===== src/rtl/pll_lock_reset_sequencer.sv =====
// PLL lock qualifier with staggered per-channel reset release,
// programmable clock-enable strobes and lock-loss counting.
module pll_lock_reset_sequencer #(
  parameter int NUM_CH      = 3,
  parameter int DIV_W       = 8,
  parameter int LOCK_STABLE = 16,
  parameter int STAGGER     = 4
) (
  input  logic                    clock,
  input  logic                    reset,
  input  logic                    pll_locked,
  input  logic [NUM_CH*DIV_W-1:0] div_ratio,
  output logic [NUM_CH-1:0]       rst_out,
  output logic [NUM_CH-1:0]       ce,
  output logic                    ready,
  output logic [7:0]              lock_loss_count
);

  localparam int SW = $clog2(LOCK_STABLE + 1);
  localparam int TW = $clog2(STAGGER + 1);
  localparam int IW = $clog2(NUM_CH + 1);

  typedef enum logic [1:0] {
    WAIT_LOCK,
    STABLE,
    RELEASE,
    RUN
  } state_t;

  state_t state;

  logic [1:0]        sync;
  logic              lk;
  logic [SW-1:0]     stable_cnt;
  logic [TW-1:0]     stag_cnt;
  logic [IW-1:0]     idx;
  logic              lk_loss;
  logic [NUM_CH-1:0] rel;

  logic [DIV_W-1:0]  cnt   [NUM_CH];
  logic [DIV_W-1:0]  div_q [NUM_CH];

  assign lk = sync[1];

  always_ff @(posedge clock) begin
    if (reset) sync <= '0;
    else       sync <= {sync[0], pll_locked};
  end

  assign lk_loss = !lk && (state == RELEASE || state == RUN);

  // One-hot channel released on this edge; empty whenever lk is low.
  always_comb begin
    rel = '0;
    if (lk) begin
      unique case (state)
        STABLE:
          if (stable_cnt == SW'(LOCK_STABLE - 1))
            rel = NUM_CH'(1);
        RELEASE:
          if (stag_cnt == TW'(STAGGER - 1))
            rel = NUM_CH'(1) << idx;
        default: rel = '0;
      endcase
    end
  end

  always_ff @(posedge clock) begin
    if (reset) begin
      state           <= WAIT_LOCK;
      stable_cnt      <= '0;
      stag_cnt        <= '0;
      idx             <= '0;
      rst_out         <= '1;
      ready           <= 1'b0;
      lock_loss_count <= '0;
    end else if (lk_loss) begin
      state      <= WAIT_LOCK;
      stable_cnt <= '0;
      rst_out    <= '1;
      ready      <= 1'b0;
      if (lock_loss_count != 8'hff)
        lock_loss_count <= lock_loss_count + 8'd1;
    end else begin
      unique case (state)
        WAIT_LOCK: begin
          stable_cnt <= '0;
          if (lk) state <= STABLE;
        end
        STABLE: begin
          if (!lk) begin
            state      <= WAIT_LOCK;
            stable_cnt <= '0;
          end else if (rel[0]) begin
            rst_out  <= rst_out & ~rel;
            stag_cnt <= '0;
            idx      <= IW'(1);
            state    <= (NUM_CH == 1) ? RUN : RELEASE;
          end else begin
            stable_cnt <= stable_cnt + SW'(1);
          end
        end
        RELEASE: begin
          if (|rel) begin
            rst_out  <= rst_out & ~rel;
            stag_cnt <= '0;
            idx      <= idx + IW'(1);
            if (idx == IW'(NUM_CH - 1))
              state <= RUN;
          end else begin
            stag_cnt <= stag_cnt + TW'(1);
          end
        end
        RUN: ready <= 1'b1;
      endcase
    end
  end

  // Divider value is captured on the release edge only.
  always_ff @(posedge clock) begin
    for (int i = 0; i < NUM_CH; i++) begin
      if (reset) begin
        cnt[i]   <= '0;
        div_q[i] <= '0;
        ce[i]    <= 1'b0;
      end else if (lk_loss) begin
        cnt[i] <= '0;
        ce[i]  <= 1'b0;
      end else begin
        if (rel[i])
          div_q[i] <= div_ratio[i*DIV_W +: DIV_W];
        if (rst_out[i]) begin
          cnt[i] <= '0;
          ce[i]  <= 1'b0;
        end else if (cnt[i] == div_q[i]) begin
          cnt[i] <= '0;
          ce[i]  <= 1'b1;
        end else begin
          cnt[i] <= cnt[i] + DIV_W'(1);
          ce[i]  <= 1'b0;
        end
      end
    end
  end

endmodule

===== config.mk =====
export PLATFORM = asap7
export DESIGN_NAME = pll_lock_reset_sequencer
export DESIGN_NICKNAME = d
export VERILOG_FILES = /design/src/rtl/pll_lock_reset_sequencer.sv
export SDC_FILE = /design/constraint.sdc
export NUM_CORES = 1
export LEC_CHECK = 0
export BUFFER_PORTS_ARGS = -buffer_cell BUFx2_ASAP7_75t_R
export CORE_MARGIN = 1
export CORE_UTILIZATION = 59
export CORNER = TC
export CTS_CLUSTER_SIZE = 12
export DETAILED_ROUTE_END_ITERATION = 8
export GPL_ROUTABILITY_DRIVEN = 0
export PLACE_DENSITY = 0.84
export SYNTH_ARGS = -nofsm -noshare
export SYNTH_HDL_FRONTEND = slang
export SYNTH_SLANG_ARGS = --single-unit

===== constraint.sdc =====
# times in ps, capacitances in fF
create_clock -name clock -period 370 [get_ports clock]
set_clock_uncertainty 20 [all_clocks]
set_input_delay 111 -clock clock [delete_from_list [all_inputs] [get_ports clock]]
set_output_delay 111 -clock clock [all_outputs]
set_load 3 [all_outputs]

==> qor.txt, run 1 <==
status: finished, final reports clean
fin. max-slew vios: 0
Final Hold Viols: 0
Setup Fix Bufs, Post-CTS: 0
minimum clock period: 313.8 ps
cell count along the critical path: 2
R2R cell count: 5
Main synth FF type: DFFHQNx1
Avg Inst Size Synth: 0.1407 um2
Yosys top cell by area: DFFHQNx1
M2 usage: 18.03%
FP Rows: 33
number of vias per cell: 6.813
unrepaired setup endpoints after global routing: false
most area-consuming cells after synthesis: DFFHQNx1, AND3x1, XNOR2x2
Fmax: 3187 MHz
TritonCTS Buffers: 9
CTS resizes: 0
Cell variety after synth: 36
maximum buffer depth of the clock tree: 2
Die ar.: 126.0 um2
worst skew pair latency: 67 ps
Setup crit end: lock_loss_count[2]
Layout Area Growth over Synthesis: 13.53%
total I/O pin count: 42
Top delay family on crit path: flip-flops
GR peak layer: M2
Async SR Flop Fraction: 0%
Initial Utilization: 61.41%
Overflow after GRT: 0
Antenna Nets Post-Route: 0
largest net degree at the start of global routing: 20
relative slew slack: 75.89%
worst setup path start: lock_loss_count[2]$_SDFFE_PP0P_
R2R Path End: stag_cnt[2]$_SDFFE_PP0P_
Critical Path Max Stage Delay: 72 ps
worst min path class: reg -> reg
Final nets: 432
Clk pin slew, worst setup/hold paths: 39 ps
CTS tree: built
Final setup viols: 0
worst slew pin tran: 77.16 ps
CP Launch Type: flop
leakage power: 54.79 nW
reg-to-reg startpoint: stable_cnt[1]$_SDFFE_PP0P_
core area: 81.79 um2
first-pass GRT wire length: 1332 um
GRT Overall Usage: 8.113%
GRT M4 Usage: 2.615%
post-synthesis register bit count: 77
Sink Count: 77
most frequent cells in the layout: DFFHQNx1, BUFx2, INVx1
DR iter-0 viols: 93
Ys Warns: 1
number of diodes: 0
critical path fanouts, max: 5
die height: 11.23 um
CP Data Required Time: 239 ps
Setup TNS Final: 0 ps
dpl hpwl: 593 um
top cell type's share of synthesized area: 44.70%
VDD IR max: 3.030 mV
endpoint type of the worst setup path: primary output
Die W: 11.23 um
cells after synthesis: 357
syn_nets: 384
commonest non-fill, non-tap cell in the layout: DFFHQNx1
DRC: 0
Post-Syn Area: 50.23 um2
Max-cap violations: 0
Vias: 3243
period utilization: 84.80%
Routed WL per cell: 1.668 um
H-tree Lvls: 3
vias in the first global route: 3109
total routed wirelength: 794 um
DR pass1 iterations: 4
R2R setup slack: 63 ps
WP buf/inv: 2
M3 usage: 16.26%
pre-CTS setup slack: 54.01 ps
WS Path Type: reg -> out
slowest CP cell: DFFHQNx1
Worst Setup Slack, final: 56.24 ps
share of layout cells above drive strength 1: 36.59%
CTS Root Cell: BUFx2
Power Dens Cells: 7941 nW/um2
# port buffers: 41
number of hold buffers added after CTS: 0
arrival time at the worst endpoint: 183 ps
Seq/Total Area, Yosys: 44.70%
CP cell instances: INVx1 > BUFx2
==> worst register-to-register path: cells and delay by family, from the launching register on <==
family	cells	stage delay (ps)
AOI/OAI and AO/OA	2	79
DFF	1	73
and+or+nand+nor	3	134
==> Yosys cell counts, types with 9 or more instances <==
cell type / instances
OR3x1: 16
NOR2x1: 10
AO32x1: 9
XOR2x2: 14
OR4x1: 10
AND3x1: 34
NAND2x1: 26
DFFHQNx1: 77
INVx1: 42
OA211x2: 14
XNOR2x2: 16
AND2x2: 12
==> final cells by class <==
cell class	count	area, um2
timing repair buffer	48	3.601
sequential	77	22.45
multi-input combinational	226	25.03
tap	66	1.925
clock inverter	2	0.1895
clock buffer	14	1.925
inverter	43	1.895
fill	403	24.77
==> layer usage <==
layer  wire length, um  vias up
M7                   0        -
M6                   0        0
M5                  29        0
M4                  66       33
M3                 385      149
M2                 313     1736
M1                   -     1325
==> power by group <==
part           internal [mW]  switching (mW)
clock network         0.0995          0.0883
logic                0.00818         0.00946
registers              0.245         0.00182
total                  0.353          0.0996
==> cell families after synthesis <==
family	share of synthesized area, %
AOI/OAI and AO/OA	14.28
xor gates and xnor gates	9.927
buffers and inverters	5.457
DFF	44.70
and+or+nand+nor	25.63
==> worst min-delay path by stage <==
| stage | startpoint | endpoint | cells after the start |
|---|---|---|---|
| global route | sync[0]$_SDFF_PP0_ | sync[1]$_SDFF_PP0_ | 1 |
| CTS | sync[0]$_SDFF_PP0_ | sync[1]$_SDFF_PP0_ | 1 |
| global placement | sync[0]$_SDFF_PP0_ | sync[1]$_SDFF_PP0_ | 1 |
| detailed placement | sync[0]$_SDFF_PP0_ | sync[1]$_SDFF_PP0_ | 1 |
| floorplan | sync[0]$_SDFF_PP0_ | sync[1]$_SDFF_PP0_ | 1 |
| finish | sync[0]$_SDFF_PP0_ | sync[1]$_SDFF_PP0_ | 1 |
==> state kept, by name (all words and copies together) (netlist names) <==
name             flops
idx                  2
ready                1
lock_loss_count      8
rst_out              3
stable_cnt           5
sync                 2
stag_cnt             3
ce                   3
state                2
cnt                 24
div_q               24
==> through the flow <==
step                      instances  total power, mW  area, um2  hold WS [ps]  utilization, %
after floorplan                 357           0.2707      50.23         28.86               -
after global placement          460           0.2762      54.91         29.08           67.13
after detailed placement        460           0.2765      54.91         30.78           67.13
after CTS                       476           0.4539      57.02         24.28           69.71
after global routing            476           0.4614      57.02         24.62           69.71
final                           476           0.4528      57.02         23.38           69.71
Power figures use the tool's default switching activity.
==> run 2, diff against run 1 <==
==> constraint.sdc (replaced) <==
# times in ps, capacitances in fF
create_clock -name clock -period 290 [get_ports clock]
set_clock_uncertainty 20 [all_clocks]
set_input_delay 87 -clock clock [delete_from_list [all_inputs] [get_ports clock]]
set_output_delay 87 -clock clock [all_outputs]
set_load 3 [all_outputs]
==> run 2 against run 1 <==
Sequential share of layout area down 1.8 points. Global-route usage up 0.41 points. Sequential power up 28%. Worst hold slack worse by 13 ps. Flip-flop and latch count unchanged. Critical path depth up 3. Register-to-register slack worse by 57 ps. Via count up 4.0%. Highest routed layer unchanged.
==> qor.txt, run 2 (synthesis results as in run 1) <==
Layout Area Growth over Synthesis: 18.87%
Worst Setup Slack, final: 5.557 ps (-50.68 ps)
total routed wirelength: 846 um (+6.5%)
largest net degree at the start of global routing: 18 (-10%)
number of vias per cell: 6.590 (-3.3%)
VDD IR max: 2.667 mV (-12%)
die height: 11.23 um (unchanged)
Post-DP Area: 57.10 um2 (+4.0%)
pre-CTS setup slack: 9.532 ps (-44.48 ps)
fin. max-slew vios: 0 (unchanged)
fin cells: 512 (+7.6%)
GRT Overall Usage: 8.518% (+0.41 points)
arrival time at the worst endpoint: 319 ps (+136 ps)
Overflow after GRT: 0 (unchanged)
DR iter-0 viols: 78 (-16%)
Hold Path Cell Cnt: 2 (+1)
worst min path class: in -> reg
Sw Ratio: 26.09% (+4.1 points)
Antenna Nets Post-Route: 0 (unchanged)
wl on M2: 322 um (+2.9%)
largest registers: cnt x24, div_q x24, lock_loss_count x8
CP cell instances: OR4x1 > OR5x1 > NAND3x1 > OR2x2 > AND3x1
Final Hold Viols: 0 (unchanged)
Sink Count: 77 (unchanged)
minimum clock period: 284.4 ps
worst slew pin tran: 75.44 ps (-1.728 ps)
most frequent cells in the layout: DFFHQNx1, BUFx2, BUFx3
fillers: 407 (+0.99%)
critical path fanouts, max: 5 (unchanged)
Die W: 11.23 um (unchanged)
vias in the first global route: 3321 (+6.8%)
number of diodes: 0 (unchanged)
CP Data Required Time: 324 ps (+85 ps)
reg-to-reg startpoint: stable_cnt[0]$_SDFFE_PP0P_
total I/O pin count: 42 (unchanged)
Pwr Total: 515.4 uW (+14%)
period utilization: 98.08%
Int Power: 380.9 uW (+7.8%)
Initial Utilization: 61.41% (unchanged)
# port buffers: 41 (unchanged)
Gate power share: 5.2% (+1.3 points)
maximum buffer depth of the clock tree: 2 (unchanged)
WS Path Type: reg -> reg
relative slew slack: 76.43% (+0.54 points)
R2R cell count: 5 (unchanged)
placed cells: 485 (+5.4%)
core area: 81.79 um2 (unchanged)
Net Switching: 134.5 uW (+35%)
slowest CP cell: DFFHQNx1
fin area: 59.71 um2 (+4.7%)
DR pass1 iterations: 4 (unchanged)
share of layout cells above drive strength 1: 42.15% (+5.6 points)
Vias: 3374 (+4.0%)
CTS Root Cell: BUFx2
Setup TNS Final: 0 ps (unchanged)
TritonCTS Buffers: 9 (unchanged)
R2R setup slack: 6 ps (-57 ps)
part of the power in registers: 61.1% (+6.5 points)
endpoint type of the worst setup path: flop
CTS tree: built
worst skew pair latency: 68 ps (about the same)
Fmax: 3516 MHz
Critical Path Max Stage Delay: 64 ps (-8 ps)
Die ar.: 126.0 um2 (unchanged)
status: finished, final reports clean
Routed WL per cell: 1.652 um (-0.94%)
Final nets: 468 (+8.3%)
dpl hpwl: 634.8 um (+7.0%)
unrepaired setup endpoints after global routing: false
R2R Path End: stable_cnt[2]$_SDFFE_PP0P_
hold_sp: div_ratio[0]
WL M3: 418 um (+8.6%)
top sig layer: M5
DRC: 0 (unchanged)
FP Rows: 33 (unchanged)
leakage power: 60.68 nW (+11%)
H-tree Lvls: 3 (unchanged)
Final setup viols: 0 (unchanged)
number of hold buffers added after CTS: 0 (unchanged)
Clk pin slew, worst setup/hold paths: 44 ps (+5 ps)
hold endpoint: div_q[0][0]$_SDFFCE_PN0P_
M4 wire length: 72 um (+9.1%)
CP Launch Type: flop
first-pass GRT wire length: 1388 um (+4.2%)
Clock power frac: 33.6% (-7.9 points)
Power Dens Cells: 8632 nW/um2 (+8.7%)
commonest non-fill, non-tap cell in the layout: DFFHQNx1
Max-cap violations: 0 (unchanged)
[run 2: cell types whose count changed in the layout (fill, tap and decap cells not counted), sizes merged]
| cell | delta |
|---|---|
| BUF | +33 |
| CKINVDC | +1 |
| INV | +2 |
[run 2: per-stage QoR]
stage | hold slack [ps] | utilization [%]
CTS | 9.617 | 72.09
global placement | 28.36 | 69.80
finish | 10.80 | 72.99
floorplan | 28.86 | -
global route | 4.546 | 72.99
detailed placement | 30.28 | 69.80
[run 2: what timing repair did]
| item | CTS | global route |
|---|---|---|
| setup buffers | 3 | 8 |
| setup endpoints to repair | 3 | 16 |
| pin swaps | 0 | 2 |
| gates cloned | 0 | 0 |
| hold endpoints to repair | 0 | 0 |
| resized for setup | 0 | 3 |
[run 2: worst max path at each step]
stage	start	end	cells past startpoint
floorplan	stable_cnt[1]$_SDFFE_PP0P_	stag_cnt[1]$_SDFFE_PP0P_	5
global placement	stable_cnt[0]$_SDFFE_PP0P_	div_q[0][1]$_SDFFCE_PN0P_	5
detailed placement	stable_cnt[0]$_SDFFE_PP0P_	div_q[0][4]$_SDFFCE_PN0P_	5
CTS	rst_out[2]$_SDFFE_PP1P_	rst_out[2]	2
global route	lock_loss_count[0]$_SDFFE_PP0P_	lock_loss_count[0]	2
finish	stable_cnt[0]$_SDFFE_PP0P_	stable_cnt[2]$_SDFFE_PP0P_	5
[run 2: area by class of cell]
| cell class | instances | area [um2] | share of cell area [%] |
|---|---|---|---|
| tap | 66 | 1.925 | 3.223 |
| clock buffer | 11 | 0.8894 | 1.490 |
| inverter | 43 | 1.925 | 3.223 |
| sequential | 77 | 22.45 | 37.61 |
| timing repair buffer | 84 | 6.765 | 11.33 |
| clock inverter | 5 | 0.7144 | 1.197 |
| multi-input combinational | 226 | 25.03 | 41.93 |
[run 2: worst max-delay path: cells and delay by family (launching register included)]
| family | cells | cell delay (ps) |
|---|---|---|
| DFF | 1 | 64 |
| and+or+nand+nor | 5 | 188 |
[run 2: power groups by stage]
stage               Sequential (mW)  Clock, mW  Combinational [mW]
floorplan                     0.328          0              0.0168
finish                        0.315      0.173              0.0269
CTS                           0.315      0.175              0.0267
global placement              0.330          0              0.0264
detailed placement            0.330          0              0.0266
global route                  0.315      0.184              0.0279
[run 2: per-layer routing]
layer / up-vias / track usage, %
M6: 0 / 0
M2: 1770 / 18.60
M1: 1397 / -
M3: 172 / 17.11
M5: 0 / 2.916
M4: 35 / 2.970
M7: - / 0
==> run 3, diff against run 2 <==
--- a/config.mk
+++ b/config.mk
@@ -12,7 +12,7 @@
 export CTS_CLUSTER_SIZE = 12
 export DETAILED_ROUTE_END_ITERATION = 8
 export GPL_ROUTABILITY_DRIVEN = 0
-export PLACE_DENSITY = 0.84
+export PLACE_DENSITY = 0.82
 export SYNTH_ARGS = -nofsm -noshare
 export SYNTH_HDL_FRONTEND = slang
 export SYNTH_SLANG_ARGS = --single-unit
==> run 3 against run 2 <==
Fmax up 0.78%. Via count grew 0.92%. Die area stayed put. Wire length fell by 4.7%. Clock power is 40% higher. Worst setup slack gained 2.2 ps. Sequential share of layout area shrank 0.18 points. Combinational power shrank 2%. Critical endpoint is now cnt[2][7]$_SDFF_PN0_.
==> qor.txt, run 3 (synthesis results as in run 1) <==
status: finished, final reports clean
Routed WL per cell: 1.590 um (-3.8%)
Die W: 11.23 um (unchanged)
DRC: 0 (unchanged)
worst skew pair latency: 66 ps (about the same)
dpl hpwl: 594.9 um (-6.3%)
share of layout cells above drive strength 1: 41.72% (-0.43 points)
number of vias per cell: 6.716 (+1.9%)
VDD IR max: 5.500 mV (+110%)
minimum clock period: 282.2 ps (-2.194 ps)
arrival time at the worst endpoint: 315 ps (-3 ps)
Fmax: 3543 MHz (+0.78%)
H-tree Lvls: 3 (unchanged)
Pwr Total: 583.1 uW (+13%)
largest registers: cnt x24, div_q x24, lock_loss_count x8
core area: 81.79 um2 (unchanged)
total routed wirelength: 806 um (-4.7%)
fillers: 411 (+0.98%)
relative slew slack: 77.04% (+0.62 points)
Vias: 3405 (+0.92%)
Overflow after GRT: 0 (unchanged)
Power Dens Cells: 9719 nW/um2 (+13%)
Sequential Area: 22.45 um2 (unchanged)
Layout Area Growth over Synthesis: 19.45%
Clk pin slew, worst setup/hold paths: 41 ps (-3 ps)
vias in the first global route: 3256 (-2.0%)
commonest non-fill, non-tap cell in the layout: DFFHQNx1
final core occ: 73.35% (+0.36 points)
worst min path class: in -> reg
Final Hold Viols: 0 (unchanged)
Multi-input gate area: 25.03 um2 (unchanged)
# port buffers: 41 (unchanged)
maximum buffer depth of the clock tree: 2 (unchanged)
die height: 11.23 um (unchanged)
critical path fanouts, max: 5 (unchanged)
first-pass GRT wire length: 1338 um (-3.6%)
CP Launch Type: flop
slowest CP cell: DFFHQNx1
CTS Root Cell: BUFx2
number of diodes: 0 (unchanged)
endpoint type of the worst setup path: flop
Max-cap violations: 0 (unchanged)
CTS tree: built
CP Data Required Time: 323 ps (about the same)
DR iter-0 viols: 59 (-24%)
most frequent cells in the layout: DFFHQNx1, BUFx2, INVx1
CP cell instances: OR4x1 > OR2x2 > OR3x1 > XOR2x2 > AND2x2
Worst Setup Slack, final: 7.750 ps (+2.194 ps)
GRT Overall Usage: 8.256% (-0.26 points)
largest net degree at the start of global routing: 18 (unchanged)
leakage power: 61.73 nW (+1.7%)
Initial Utilization: 61.41% (unchanged)
worst slew pin tran: 73.46 ps (-1.971 ps)
DR pass1 iterations: 4 (unchanged)
Final nets: 463 (-1.1%)
Die ar.: 126.0 um2 (unchanged)
Critical Path Max Stage Delay: 75 ps (+11 ps)
pre-CTS setup slack: 10.46 ps (+0.9320 ps)
TritonCTS Buffers: 9 (unchanged)
period utilization: 97.33% (-0.76 points)
total I/O pin count: 42 (unchanged)
fin. max-slew vios: 0 (unchanged)
FP Rows: 33 (unchanged)
Final setup viols: 0 (unchanged)
number of hold buffers added after CTS: 0 (unchanged)
Sink Count: 77 (unchanged)
hold_ws: 12.33 ps (+1.531 ps)
WS Path Type: reg -> reg
Antenna Nets Post-Route: 0 (unchanged)
Setup TNS Final: 0 ps (unchanged)
==> run 3: layout make-up <==
| class | instances | share of cell area [%] |
|---|---|---|
| multi-input combinational | 226 | 41.73 |
| sequential | 77 | 37.42 |
| timing repair buffer | 79 | 10.84 |
| clock buffer | 14 | 3.281 |
| inverter | 43 | 3.232 |
| tap | 66 | 3.208 |
| clock inverter | 2 | 0.2916 |
==> run 3: worst paths after layout <==
| kind | end | from | cells after the start | slack, ps |
|---|---|---|---|---|
| setup reg to reg | cnt[2][7]$_SDFF_PN0_ | cnt[2][1]$_SDFF_PN0_ | 5 | 8 |
| hold reg to reg | sync[1]$_SDFF_PP0_ | sync[0]$_SDFF_PP0_ | 1 | 28 |
| hold / removal | div_q[0][0]$_SDFFCE_PN0P_ | div_ratio[0] | 2 | 12 |
| setup / recovery | cnt[2][7]$_SDFF_PN0_ | cnt[2][1]$_SDFF_PN0_ | 5 | 8 |
==> run 3: repair_timing <==
item,in CTS,in global routing
setup buffers,3,7
setup endpoints to repair,3,10
gates resized for setup,0,4
pin swaps,0,1
==> run 3: through the flow <==
stage          instances  area [um2]
5_1_grt              507       60.00
6_report             507       60.00
4_1_cts              500       59.33
3_3_place_gp         481       56.92
3_5_place_dp         481       56.92
2_1_floorplan        357       50.23
==> run 3: worst max-delay path, delay by kind of cell (launching register included) <==
kind / cells / cell delay, ps
XOR/XNOR: 1 / 35
flip-flops: 1 / 75
AND/OR/NAND/NOR: 4 / 139
==> run 3: per-layer routing <==
layer / up-vias / GRT usage [%] / wire length (um)
M1: 1387 / - / -
M2: 1825 / 17.26 / 307
M3: 161 / 16.66 / 405
M4: 32 / 3.422 / 65
M5: 0 / 3.016 / 27
M6: 0 / 0 / 0
M7: - / 0 / 0
==> run 3: where the power goes <==
| part | total, mW | leakage (nW) | switching, mW | internal (mW) |
|---|---|---|---|---|
| sequential | 0.315 | 16.8 | 0.00202 | 0.313 |
| clock | 0.242 | 2.83 | 0.112 | 0.130 |
| combinational | 0.0263 | 42.1 | 0.0132 | 0.0131 |
| total | 0.583 | 61.7 | 0.127 | 0.456 |
